--- src/rtl/sipo_pkg.sv ---
// Shared constants and helpers for the sipo_deser serial-to-parallel deserialiser.
package sipo_pkg;

    localparam int DEFAULT_WIDTH = 8;

    localparam bit MSB_FIRST = 1'b0;
    localparam bit LSB_FIRST = 1'b1;

    // Counter width for a WIDTH-bit word; never narrower than one bit.
    function automatic int cnt_width(input int w);
        return (w > 2) ? $clog2(w) : 1;
    endfunction

endpackage

--- src/rtl/sipo_shift_core.sv ---
// Shift register and bit counter; flags the shift that completes a word and exposes that word.
module sipo_shift_core
    import sipo_pkg::*;
#(
    parameter int WIDTH     = DEFAULT_WIDTH,
    parameter bit LSB_FIRST = MSB_FIRST,
    parameter int CW        = cnt_width(WIDTH)
) (
    input  logic             clk_i,
    input  logic             rst_i,
    input  logic             en_i,
    input  logic             in_i,
    input  logic             clr_i,
    output logic [WIDTH-1:0] q_o,
    output logic [CW-1:0]    bitcnt_o,
    output logic             word_done_o,
    output logic [WIDTH-1:0] word_o
);

    logic [WIDTH-1:0] q_q;
    logic [WIDTH-1:0] q_d;
    logic [CW-1:0]    cnt_q;
    logic [CW-1:0]    cnt_d;
    logic             last_s;

    // Post-shift value and wrapped count for the current edge.
    always_comb begin
        if (LSB_FIRST != MSB_FIRST) begin
            q_d = {in_i, q_q[WIDTH-1:1]};
        end else begin
            q_d = {q_q[WIDTH-2:0], in_i};
        end
        last_s = (cnt_q == CW'(WIDTH - 1));
        if (last_s) begin
            cnt_d = '0;
        end else begin
            cnt_d = cnt_q + CW'(1);
        end
    end

    // Shift state: reset and frame restart both empty the register.
    always_ff @(posedge clk_i) begin
        if (rst_i || clr_i) begin
            q_q   <= '0;
            cnt_q <= '0;
        end else if (en_i) begin
            q_q   <= q_d;
            cnt_q <= cnt_d;
        end else begin
            q_q   <= q_q;
            cnt_q <= cnt_q;
        end
    end

    assign q_o         = q_q;
    assign bitcnt_o    = cnt_q;
    assign word_done_o = en_i & ~clr_i & ~rst_i & last_s;
    assign word_o      = q_d;

endmodule

--- src/rtl/sipo_deser.sv ---
// Serial-in/parallel-out deserialiser: framed words held on DOUT with valid/ready and sticky overrun.
module sipo_deser
    import sipo_pkg::*;
#(
    parameter int WIDTH     = DEFAULT_WIDTH,
    parameter bit LSB_FIRST = MSB_FIRST
) (
    input  logic                        CLK,
    input  logic                        RST,
    input  logic                        EN,
    input  logic                        IN,
    input  logic                        CLR,
    output logic [WIDTH-1:0]            Q,
    output logic [cnt_width(WIDTH)-1:0] BITCNT,
    output logic [WIDTH-1:0]            DOUT,
    output logic                        DVALID,
    input  logic                        DREADY,
    output logic                        OVR
);

    localparam int CW = cnt_width(WIDTH);

    logic             word_done_s;
    logic [WIDTH-1:0] word_s;
    logic [WIDTH-1:0] dout_q;
    logic [WIDTH-1:0] dout_d;
    logic             dvalid_q;
    logic             dvalid_d;
    logic             ovr_q;
    logic             ovr_d;

    sipo_shift_core #(
        .WIDTH     (WIDTH),
        .LSB_FIRST (LSB_FIRST),
        .CW        (CW)
    ) u_core (
        .clk_i       (CLK),
        .rst_i       (RST),
        .en_i        (EN),
        .in_i        (IN),
        .clr_i       (CLR),
        .q_o         (Q),
        .bitcnt_o    (BITCNT),
        .word_done_o (word_done_s),
        .word_o      (word_s)
    );

    // Output word handshake: a completion loads only if the slot is free or being consumed.
    always_comb begin
        dout_d   = dout_q;
        dvalid_d = dvalid_q;
        ovr_d    = ovr_q;
        if (word_done_s) begin
            if (!dvalid_q || DREADY) begin
                dout_d   = word_s;
                dvalid_d = 1'b1;
            end else begin
                ovr_d = 1'b1;
            end
        end else if (dvalid_q && DREADY) begin
            dvalid_d = 1'b0;
        end else begin
            dvalid_d = dvalid_q;
        end
        if (CLR) begin
            ovr_d = 1'b0;
        end else begin
            ovr_d = ovr_d;
        end
    end

    // Output holding registers.
    always_ff @(posedge CLK) begin
        if (RST) begin
            dout_q   <= '0;
            dvalid_q <= 1'b0;
            ovr_q    <= 1'b0;
        end else begin
            dout_q   <= dout_d;
            dvalid_q <= dvalid_d;
            ovr_q    <= ovr_d;
        end
    end

    assign DOUT   = dout_q;
    assign DVALID = dvalid_q;
    assign OVR    = ovr_q;

endmodule

--- config.mk ---
export PLATFORM = ihp-sg13g2
export DESIGN_NAME = sipo_deser
export DESIGN_NICKNAME = d
export VERILOG_FILES = /design/src/rtl/sipo_pkg.sv /design/src/rtl/sipo_shift_core.sv /design/src/rtl/sipo_deser.sv
export SDC_FILE = /design/constraint.sdc
export NUM_CORES = 1
export LEC_CHECK = 0
export ABC_AREA = 1
export BUFFER_PORTS_ARGS = -buffer_cell sg13g2_buf_2
export CORE_AREA = 18 18 81 84
export DETAILED_ROUTE_END_ITERATION = 7
export DIE_AREA = 0 0 99 102
export PLACE_DENSITY_LB_ADDON = 0.12
export SLEW_MARGIN = 40
export SYNTH_ARGS = -nofsm -noshare
export SYNTH_HDL_FRONTEND = slang
export SYNTH_SLANG_ARGS = --single-unit
--- constraint.sdc ---
create_clock -name CLK -period 1.2 [get_ports CLK]
set_clock_uncertainty 0.2 [all_clocks]
set_input_delay 0.24 -clock CLK [delete_from_list [all_inputs] [get_ports CLK]]
set_output_delay 0.24 -clock CLK [all_outputs]
set_load 0.005 [all_outputs]
# ---- Word level (Yosys, flattened, before mapping)
# Cells that the tools add are included.
dict set report word_totals {
  ram_bits 0
  latch_bits 0
  ff_bits 21
  mem_bits_ro 0
  mem_count 0
  out_inout_bits 21
}
dict set report op_classes {
  shift 0
  muxes 4
  n_bitwise 6
  div_mod_pow 0
  add_sub_neg 1
  reduce_logical 9
  n_mul 0
  n_eq_ne 2
  n_lt_le_gt_ge 0
}
# op n
set op_table {}
lappend op_table {{2-bit AND reduction} 3}
lappend op_table {{3-bit by 1-bit adder with 3-bit output, second input constant} 1}
lappend op_table {{1-bit bitwise AND} 3}
lappend op_table {{3-bit equality test, second input constant} 1}
lappend op_table {{1-bit 2-to-1 mux} 3}
lappend op_table {{3-bit 2-to-1 mux} 1}
lappend op_table {{1-bit inverter} 3}
lappend op_table {{1-bit logical OR} 2}
lappend op_table {{2-bit inequality test, second input constant} 1}
lappend op_table {{2-bit nonzero test} 1}
lappend op_table {{2-bit OR reduction} 1}
lappend op_table {{1-bit logical AND} 1}
lappend op_table {{1-bit zero test} 1}

# ---- Logic depth before layout (Yosys ltp)
# Gate-level depths: netlist of the first run.
dict set report logic_depth {
  ltp_word 6
  mapped_depth 6
  depth_no_buf 6
}

# ---- Hierarchy
# From an unflattened synthesis of the first run, not the netlist that was laid out.
dict set report hier_totals {
  cells_unflattened 119
  hier_area_um2 1865.2
}
# module area_each_um2 cells_each n_inst seq_area_each_um2
set by_module_without_submodules {}
lappend by_module_without_submodules {sipo_shift_core 954.4 58 1 538.9}
lappend by_module_without_submodules {sipo_deser 910.8 61 1 489.9}

# ---- Worst setup path after synthesis of the first run
# No wires, ideal clock.
dict set report synth_timing {
  path_type {input -> register}
  start {input CLR}
  end {register dout_q[0], in the netlist DOUT[0]}
  setup_slack_ns 0.092
  arrival_ns 0.788
  stages 6
  path_cell_list {nor2_1 > nand2_1 > nor2_2 > nand2_2 > nand2b_1 > nor2b_2}
}
dict set report synth_between {
  elab_chain_cells 5
}
# item line_no
set synth_rtl {}
lappend synth_rtl {{from (decl)} sipo_deser.sv:12} ;# input logic CLR,
lappend synth_rtl {{1-bit inverter} sipo_shift_core.sv:57} ;# assign word_done_o = en_i & ~clr_i & ~rst_i & last_s;
lappend synth_rtl {{1-bit bitwise AND (3 in a row)} sipo_shift_core.sv:57}
lappend synth_rtl {{2-bit AND reduction (no source line)} -}
lappend synth_rtl {{to (signal assigned)} sipo_deser.sv:79} ;# dout_q <= dout_d;
lappend synth_rtl {{to (decl)} sipo_deser.sv:25} ;# logic [WIDTH-1:0] dout_q;
# Every way passes these cells.
# A chain may end at the register's enable or synchronous reset.

# ---- Worst setup path after layout of the first run
dict set report layout_timing {
  start {register u_core.cnt_q[0], in the netlist u_core.bitcnt_o[0]}
  end {register dout_q[2], in the netlist DOUT[2]}
}
dict set report layout_between {
  elab_chain_cells 3
}
# item line_no
set layout_rtl {}
lappend layout_rtl {{from (decl)} sipo_shift_core.sv:22} ;# logic [CW-1:0] cnt_q;
lappend layout_rtl {{from (signal assigned)} sipo_shift_core.sv:48} ;# cnt_q <= cnt_d;
lappend layout_rtl {{from (signal assigned)} sipo_shift_core.sv:51} ;# cnt_q <= cnt_q;
lappend layout_rtl {{3-bit equality test} sipo_shift_core.sv:33} ;# last_s = (cnt_q == CW'(WIDTH - 1));
lappend layout_rtl {{1-bit bitwise AND} sipo_shift_core.sv:57}
lappend layout_rtl {{2-bit AND reduction (no source line)} -}
# Every way passes these cells.

==> results of run 1 <==
[flip-flops by register name (all words and copies together) (netlist names)]
register / cells
u_core.bitcnt_o: 3
u_core.q_o: 8
DVALID: 1
DOUT: 8
OVR: 1
[worst min-delay path by stage]
| stage | start | to | slack (ps) | cells past startpoint |
|---|---|---|---|---|
| after floorplan | OVR | OVR | 80 | 2 |
| after global placement | OVR | OVR | 80 | 2 |
| after detailed placement | OVR | OVR | 90 | 2 |
| after CTS | IN | u_core.q_o[0] | 60 | 3 |
| after global routing | IN | u_core.q_o[0] | 60 | 3 |
| final | IN | u_core.q_o[0] | 60 | 3 |
[metrics by stage]
step	cells	hold slack [ps]	instance area (um2)	total power [mW]	worst slack, ps
2_1_floorplan	123	79.1	1870	1.00	92.5
3_3_place_gp	155	81.7	2150	1.03	53.4
3_5_place_dp	155	89.5	2150	1.03	1.86
4_1_cts	164	56.0	2230	1.26	73.7
5_1_grt	164	56.0	2230	1.31	2.55
6_report	164	59.7	2230	1.26	90.3
[layout make-up]
class | count | share of cell area
Timing Repair Buffer | 36 | 0.144
Inverter | 14 | 0.0342
Clock buffer | 5 | 0.0203
Clock inverter | 3 | 0.00732
Tie cell | 21 | 0.0683
Multi-Input combinational cell | 64 | 0.264
Sequential cell | 21 | 0.461
[cell usage after synthesis (all sizes together)]
library cell,n,share of area
o21ai,9,0.047
nand2b,10,0.053
nand3,9,0.047
buf,3,0.013
nand2,11,0.048
nor2b,8,0.059
a21oi,11,0.058
inv,14,0.044
dfrbpq,21,0.60
nor3,2,0.011
nor2,4,0.019
tiehi,1,0.0042
[layer usage]
metal,vias to the layer above,GRT usage
Metal5,-,0
Metal4,0,0
Metal3,0,0.0695
Metal2,327,0.114
Metal1,444,-
[power by group]
group	switching, mW	internal [mW]
Sequential	0.00474	0.952
Clock	0.151	0.0907
Combinational	0.0355	0.0212
[timing repair]
action	in CTS	in global routing
hold endpoints to repair	1	0
setup buffers	0	0
hold buffers	1	0
setup endpoints to repair	0	4
[worst register-to-register path, stage by stage, from the launching register on]
cell and delay (ps):
dfrbpq_1 220, nand3_1 120, nor2_2 120, nand2_2 60, buf_2 120, nand2b_1 50, nor2b_2 100
[cells by family after synthesis]
kind of cell,after synthesis
AOI/OAI and AO/OA,20
buffers and inverters,17
DFF,21
other,1
and+or+nand+nor,44
==> results.sh, run 1 <==
export IMPL_status="complete, no violations"
export IMPL_endpoint="DOUT[2]"
export IMPL_r2r_end="DOUT[2]"
export IMPL_wire_per_inst_um=18.1
export IMPL_ys_ff_latch=21
export IMPL_tightest_slew_ps=168
export IMPL_hold_viol_final=0
export IMPL_power_density_nw_per_um2=563
export IMPL_taps=0
export IMPL_synth_xor_area_share=0
export IMPL_regToRegStartpoint="u_core.bitcnt_o[0]"
export IMPL_cp_data_arrival_time_ps=990
export IMPL_seq_area_frac_synth=0.597
export IMPL_drv_fanout=0
export IMPL_drt_pre_antenna_iters=4
export IMPL_critPathRequiredTime_ps=1080
export IMPL_die_area_um2=10100
export IMPL_wl_metal3_um=1250
export IMPL_cp_slowest_cell="dfrbpq_1"
export IMPL_fin_crit_sh=0.925
export IMPL_synth_warnings=1
export IMPL_rsz0062_at_grt="false"
export IMPL_dr_max_layer_used="Metal3"
export IMPL_finalMaxSlewViolations=0
export IMPL_dpl_hpwl_um=2420
export IMPL_drive_gt1_frac=0.262
export IMPL_clock_latency_ps=200
export IMPL_multiInputGateArea_um2=590
export IMPL_area_growth_pct=29.4
export IMPL_cts_max_path_buffers=2
export IMPL_relSlewSlack=0.933
export IMPL_crit_chain="nand3_1 -> nor2_2 -> nand2_2 -> buf_2 -> nand2b_1 -> nor2b_2"
export IMPL_num_rows=17
export IMPL_syn_inst=103
export IMPL_layout_commonest_cell="buf_2"
export IMPL_crit_cells=6
export IMPL_period_needed_ps=1110
export IMPL_reg2reg_slack_ps=90
export IMPL_worst_path_max_fanout=8
export IMPL_synthMuxAreaShare=0
export IMPL_synth_cell_types=14
export IMPL_path_buf_inv=1
export IMPL_min_path_type="in2reg"
export IMPL_cts_max_level=2
export IMPL_path_delay_family="simple AND/OR/NAND/NOR gates"
export IMPL_synth_simple_gate_area_frac=0.237
export IMPL_fmaxAchievable_ghz=0.901
export IMPL_cts_sinks=21
export IMPL_grt_max_degree=9
export IMPL_cp_startpoint="u_core.bitcnt_o[0]"
export IMPL_end_kind="register"
export IMPL_cts_tree="built"
export IMPL_reg2regPathDepth=6
export IMPL_crit_type="reg2reg"
export IMPL_start_kind="register"
export IMPL_io_buffers=26
export IMPL_core_area_um2=4010
export IMPL_routed_via_density=4.70
export IMPL_ioPinCount=27
export IMPL_antenna_cells=0
export IMPL_layout_common_cells="33 x buf_2, 21 x dfrbpq_1, 21 x tiehi"
export IMPL_synth_comb_area_leader="simple AND/OR/NAND/NOR gates"
export IMPL_vias=771
export IMPL_drt_wl_total_um=2980
export IMPL_drtIter0Drc=22
export IMPL_grtUsageTotal=0.0447
export IMPL_grt_pass1_wl_um=4720
export IMPL_clk_transition_reported_paths_ps=70
export IMPL_dr_wl_metal4_um=0
export IMPL_register_area_um2=1030
export IMPL_overflow=0
export IMPL_maxCapViolCount=0
export IMPL_start_util=0.430
export IMPL_final_util=0.556
export IMPL_die_h_um=102
export IMPL_syn_area_um2=1720
export IMPL_power_leakage_nw=118
export IMPL_antenna_found_initial=0
export IMPL_fill_cells=235
export IMPL_cts_root_buf="buf_2"
export IMPL_grt_pass1_vias=799
export IMPL_antenna_left=0
export IMPL_die_x_um=99
export IMPL_route_detailed_drc=0
export IMPL_syn_mean_instance_area_um2=16.7
export IMPL_synth_compound_area_share=0.105
export IMPL_peakVddDrop_uv=3440
export IMPL_cts_buffers=5
export IMPL_final_nets=169
export IMPL_setup_viol=0
export IMPL_globalplace_congestion=0.454
export IMPL_setup_tns_ps=0
export IMPL_critPathMaxStageDelay_ps=220
export IMPL_cts_resized=0
export IMPL_metal2_length_um=1720
Note: power is estimated with default switching activity, not from simulation.
==> run 2, diff against run 1 <==
--- a/config.mk
+++ b/config.mk
@@ -7,9 +7,8 @@
 export LEC_CHECK = 0
 export ABC_AREA = 1
 export BUFFER_PORTS_ARGS = -buffer_cell sg13g2_buf_2
-export CORE_AREA = 18 18 81 84
+export CORE_UTILIZATION = 30
 export DETAILED_ROUTE_END_ITERATION = 7
-export DIE_AREA = 0 0 99 102
 export PLACE_DENSITY_LB_ADDON = 0.12
 export SLEW_MARGIN = 40
 export SYNTH_ARGS = -nofsm -noshare
==> results.sh, run 2 (same netlist as run 1, synthesis figures left out) <==
export IMPL_grt_pass1_vias=855
export IMPL_final_util=0.421
export IMPL_p_switching_mw=0.201
export IMPL_power_leakage_nw=201
export IMPL_register_area_um2=1030
export IMPL_area_growth_pct=32.2
export IMPL_hold_path_depth=3
export IMPL_finalMaxSlewViolations=0
export IMPL_fill_cells=362
export IMPL_ioPinCount=27
export IMPL_drt_wl_total_um=3040
export IMPL_antenna_left=0
export IMPL_cp_data_arrival_time_ps=940
export IMPL_route_detailed_drc=0
export IMPL_taps=0
export IMPL_die_h_um=111
export IMPL_overflow=0
export IMPL_period_needed_ps=1060
export IMPL_dpl_hpwl_um=2550
export IMPL_instances_no_fill=166
export IMPL_antenna_cells=0
export IMPL_grtUsageTotal=0.0384
export IMPL_io_buffers=26
export IMPL_grt_pass1_wl_um=5020
export IMPL_regToRegStartpoint="u_core.bitcnt_o[1]"
export IMPL_maxCapViolCount=0
export IMPL_relSlewSlack=0.944
export IMPL_reg2regPathDepth=6
export IMPL_tightest_slew_ps=140
export IMPL_setup_viol=0
export IMPL_drv_fanout=0
export IMPL_multiInputGateArea_um2=590
export IMPL_total_power_mw=1.34
export IMPL_min_to="u_core.q_o[0]"
export IMPL_wire_per_inst_um=18.3
export IMPL_min_path_type="in2reg"
export IMPL_die_x_um=111
export IMPL_status="complete, no violations"
export IMPL_critPathMaxStageDelay_ps=200
export IMPL_start_kind="register"
export IMPL_peakVddDrop_uv=8670
export IMPL_core_area_um2=5410
export IMPL_clock_latency_ps=190
export IMPL_drt_pre_antenna_iters=4
export IMPL_hold_viol_final=0
export IMPL_num_rows=19
export IMPL_power_density_nw_per_um2=588
export IMPL_crit_chain="nand3_1 -> nor2_2 -> nand2_2 -> buf_4 -> nand2b_1 -> nor2b_2"
export IMPL_layout_common_cells="27 x buf_2, 21 x tiehi, 20 x dfrbpq_1"
export IMPL_drive_gt1_frac=0.265
export IMPL_cts_sinks=21
export IMPL_intPower_mw=1.14
export IMPL_combPwrFrac=0.041
export IMPL_cts_buffers=5
export IMPL_r2r_end="DOUT[2]"
export IMPL_antenna_found_initial=0
export IMPL_p_clk_frac=0.241
export IMPL_globalplace_congestion=0.468
export IMPL_p_seq_frac=0.718
export IMPL_layout_commonest_cell="buf_2"
export IMPL_cp_slowest_cell="dfrbpq_1"
export IMPL_cts_max_path_buffers=2
export IMPL_setup_tns_ps=0
export IMPL_die_area_um2=12300
export IMPL_crit_type="reg2reg"
export IMPL_grt_max_degree=9
export IMPL_vias=775
export IMPL_drtIter0Drc=42
export IMPL_cts_max_level=2
export IMPL_rsz0062_at_grt="false"
export IMPL_netSwitchingFraction=0.150
export IMPL_cts_tree="built"
export IMPL_dp_cells=156
export IMPL_critPathRequiredTime_ps=1070
export IMPL_fmaxAchievable_ghz=0.940
export IMPL_fin_crit_sh=0.887
export IMPL_cts_root_buf="buf_4"
export IMPL_start_util=0.318
export IMPL_worst_path_max_fanout=8
export IMPL_clk_transition_reported_paths_ps=40
export IMPL_routed_via_density=4.67
export IMPL_reg2reg_slack_ps=140
export IMPL_final_nets=171
export IMPL_hp_start="IN"
export IMPL_end_kind="register"
[run 2: per-layer routing]
| layer | routed length [um] | vias up | GRT usage |
|---|---|---|---|
| Metal1 | - | 450 | - |
| Metal2 | 1680 | 323 | 0.0954 |
| Metal3 | 1350 | 2 | 0.0622 |
| Metal4 | 7 | 0 | 0 |
| Metal5 | 0 | - | 0 |
[run 2: cell type report]
cell class / count / share of cell area
repair buffers: 38 / 0.150
clock inverters: 3 / 0.00717
multi-input cells: 64 / 0.259
flip-flops and latches: 21 / 0.452
clock buffers: 5 / 0.0318
inverters: 14 / 0.0334
tie cells: 21 / 0.0669
[run 2: through the flow]
step                      cell area (um2)  hold slack (ps)  worst slack, ps
after floorplan                      1870             79.1             92.5
after global routing                 2280             68.6             15.8
final                                2280             72.9              136
after CTS                            2270             69.4             78.3
after detailed placement             2160             88.9             22.0
after global placement               2160             84.0             39.6
[run 2: power by group through the flow]
| stage | Clock [mW] | Sequential (mW) | Combinational, mW |
|---|---|---|---|
| after CTS | 0.335 | 0.962 | 0.0550 |
| final | 0.323 | 0.963 | 0.0548 |
| after global routing | 0.360 | 0.962 | 0.0642 |
| after global placement | 0 | 0.974 | 0.0523 |
| after floorplan | 0 | 0.974 | 0.0293 |
| after detailed placement | 0 | 0.975 | 0.0529 |
[run 2: worst max path at each step]
stage	slack, ps	to	depth (start not counted)	startpoint
final	140	DOUT[2]	6	u_core.bitcnt_o[1]
after detailed placement	20	DOUT[7]	8	RST
after floorplan	90	DOUT[0]	6	CLR
after global placement	40	DOUT[2]	7	EN
after global routing	20	DOUT[7]	6	u_core.bitcnt_o[1]
after CTS	80	DOUT[7]	6	u_core.bitcnt_o[0]
[run 2: worst max-delay path, delay by kind of cell (launching register included)]
| kind | cells | cell delay [ps] |
|---|---|---|
| buf+inv | 1 | 100 |
| simple gates | 5 | 440 |
| flops | 1 | 200 |
[run 2: what timing repair did]
item / 4_1_cts / 5_1_grt
endpoints found under the setup margin: 0 / 2
setup buffers: 0 / 1
endpoints found under the hold margin: 1 / 0
hold buffers: 1 / 0
gates resized for setup: 0 / 1
==> run 3, diff against run 2 <==
--- a/config.mk
+++ b/config.mk
@@ -9,7 +9,7 @@
 export BUFFER_PORTS_ARGS = -buffer_cell sg13g2_buf_2
 export CORE_UTILIZATION = 30
 export DETAILED_ROUTE_END_ITERATION = 7
-export PLACE_DENSITY_LB_ADDON = 0.12
+export PLACE_DENSITY = 0.57
 export SLEW_MARGIN = 40
 export SYNTH_ARGS = -nofsm -noshare
 export SYNTH_HDL_FRONTEND = slang
==> constraint.sdc (replaced) <==
create_clock -name CLK -period 1.2 [get_ports CLK]
set_clock_uncertainty 0.2 [all_clocks]
set_input_delay 0.24 -clock CLK [delete_from_list [all_inputs] [get_ports CLK]]
set_output_delay 0.24 -clock CLK [all_outputs]
set_load 0.02 [all_outputs]
==> results.sh, run 3 (same netlist as run 1, synthesis figures left out) <==
export IMPL_cts_resized=0
export IMPL_io_buffers=26
export IMPL_clock_latency_ps=190
export IMPL_antenna_cells=0
export IMPL_status="complete, no violations"
export IMPL_drtIter0Drc=29
export IMPL_die_h_um=111
export IMPL_cp_data_arrival_time_ps=970
export IMPL_final_util=0.420
export IMPL_start_util=0.318
export IMPL_antenna_found_initial=0
export IMPL_grt_pass1_wl_um=5070
export IMPL_crit_type="reg2reg"
export IMPL_drv_fanout=0
export IMPL_rsz0062_at_grt="false"
export IMPL_power_leakage_nw=202
export IMPL_routed_via_density=4.77
export IMPL_critPathMaxStageDelay_ps=210
export IMPL_die_area_um2=12300
export IMPL_finalMaxSlewViolations=0
export IMPL_hold_viol_final=0
export IMPL_path_buf_inv=1
export IMPL_ioPinCount=27
export IMPL_path_delay_family="simple AND/OR/NAND/NOR gates"
export IMPL_area_growth_pct=31.8
export IMPL_relSlewSlack=0.945
export IMPL_period_needed_ps=1100
export IMPL_peakVddDrop_uv=3750
export IMPL_die_x_um=111
export IMPL_layout_common_cells="29 x buf_2, 21 x dfrbpq_1, 21 x tiehi"
export IMPL_drt_wl_total_um=3200
export IMPL_cts_root_buf="buf_4"
export IMPL_final_nets=172
export IMPL_worst_path_max_fanout=6
export IMPL_cts_max_level=2
export IMPL_grt_max_degree=9
export IMPL_fill_cells=362
export IMPL_route_detailed_drc=0
export IMPL_globalplace_congestion=0.477
export IMPL_drive_gt1_frac=0.263
export IMPL_holdWs_ps=59.9
export IMPL_setup_tns_ps=0
export IMPL_taps=0
export IMPL_antenna_left=0
export IMPL_cts_max_path_buffers=2
export IMPL_power_density_nw_per_um2=592
export IMPL_cts_buffers=5
export IMPL_tightest_slew_ps=139
export IMPL_num_rows=19
export IMPL_cp_slowest_cell="dfrbpq_1"
export IMPL_clk_transition_reported_paths_ps=40
export IMPL_setup_viol=0
export IMPL_maxCapViolCount=0
export IMPL_core_area_um2=5410
export IMPL_cts_tree="built"
export IMPL_dpl_hpwl_um=2580
export IMPL_drt_pre_antenna_iters=4
export IMPL_critPathRequiredTime_ps=1070
export IMPL_layout_commonest_cell="buf_2"
export IMPL_fmaxAchievable_ghz=0.911
export IMPL_vias=797
export IMPL_wire_per_inst_um=19.1
export IMPL_overflow=0
export IMPL_start_kind="register"
export IMPL_cts_sinks=21
export IMPL_grt_pass1_vias=877
export IMPL_min_path_type="in2reg"
export IMPL_grtUsageTotal=0.0384
export IMPL_fin_crit_sh=0.915
export IMPL_crit_chain="nand3_1 -> nor2_2 -> nand2_2 -> buf_2 -> nand2b_1 -> nor2b_2"
export IMPL_end_kind="register"
==> run 3: cell count changes in the layout (fill, tap and decap cells not counted) <==
cell and delta:
dfrbpq_2 -1, buf_4 -1, buf_1 +1, dlygate4sd3_1 -1, buf_2 +2, dfrbpq_1 +1
==> run 3: cell type report <==
class	count	area, um2	area share
Tie cell	21	152	0.0671
Multi-Input combinational cell	64	590	0.260
Clock inverter	3	16.3	0.00719
Inverter	14	76.2	0.0335
Timing Repair Buffer	39	336	0.148
Clock buffer	5	72.6	0.0319
Sequential cell	21	1030	0.453
==> run 3: what timing repair did <==
action,in CTS,in global routing
setup buffers,0,1
endpoints found under the setup margin,0,2
hold buffers,0,0
==> run 3: path summary, 6_finish.rpt <==
check                     start      end  slack, ps  cells past startpoint
max          u_core.bitcnt_o[0]  DOUT[3]        100                      6
min                         RST   DVALID         60                      3
max reg2reg  u_core.bitcnt_o[0]  DOUT[3]        100                      6
min reg2reg                 OVR      OVR        100                      2
==> run 3: where the power goes <==
group          total (mW)  internal, mW  switching (mW)
clock               0.321         0.161           0.160
sequential          0.963         0.958         0.00497
combinational      0.0610        0.0205          0.0405
total                1.34          1.14           0.205
==> run 3: per-layer routing <==
metal / wire length [um] / global-route usage / vias to the layer above / share of wire
Metal1: - / - / 454 / -
Metal2: 1600 / 0.0821 / 339 / 0.50
Metal3: 1590 / 0.0722 / 4 / 0.50
Metal4: 9 / 0 / 0 / 0.0028
Metal5: 0 / 0 / - / 0
==> run 3: stage by stage <==
stage               total power, mW  worst slack, ps  cells  cell area [um2]
finish                         1.34              103    167             2270
global route                   1.40             5.27    167             2270
CTS                            1.36             74.0    166             2260
detailed placement             1.04             16.2    158             2180
global placement               1.03             36.4    158             2180
floorplan                      1.01             63.3    123             1870
==> run 3: worst register-to-register path, stage delays in order (launching register included) <==
cell      delay, ps
dfrbpq_1        210
nand3_1         140
nor2_2          120
nand2_2          60
buf_2           110
nand2b_1         50
nor2b_2          90
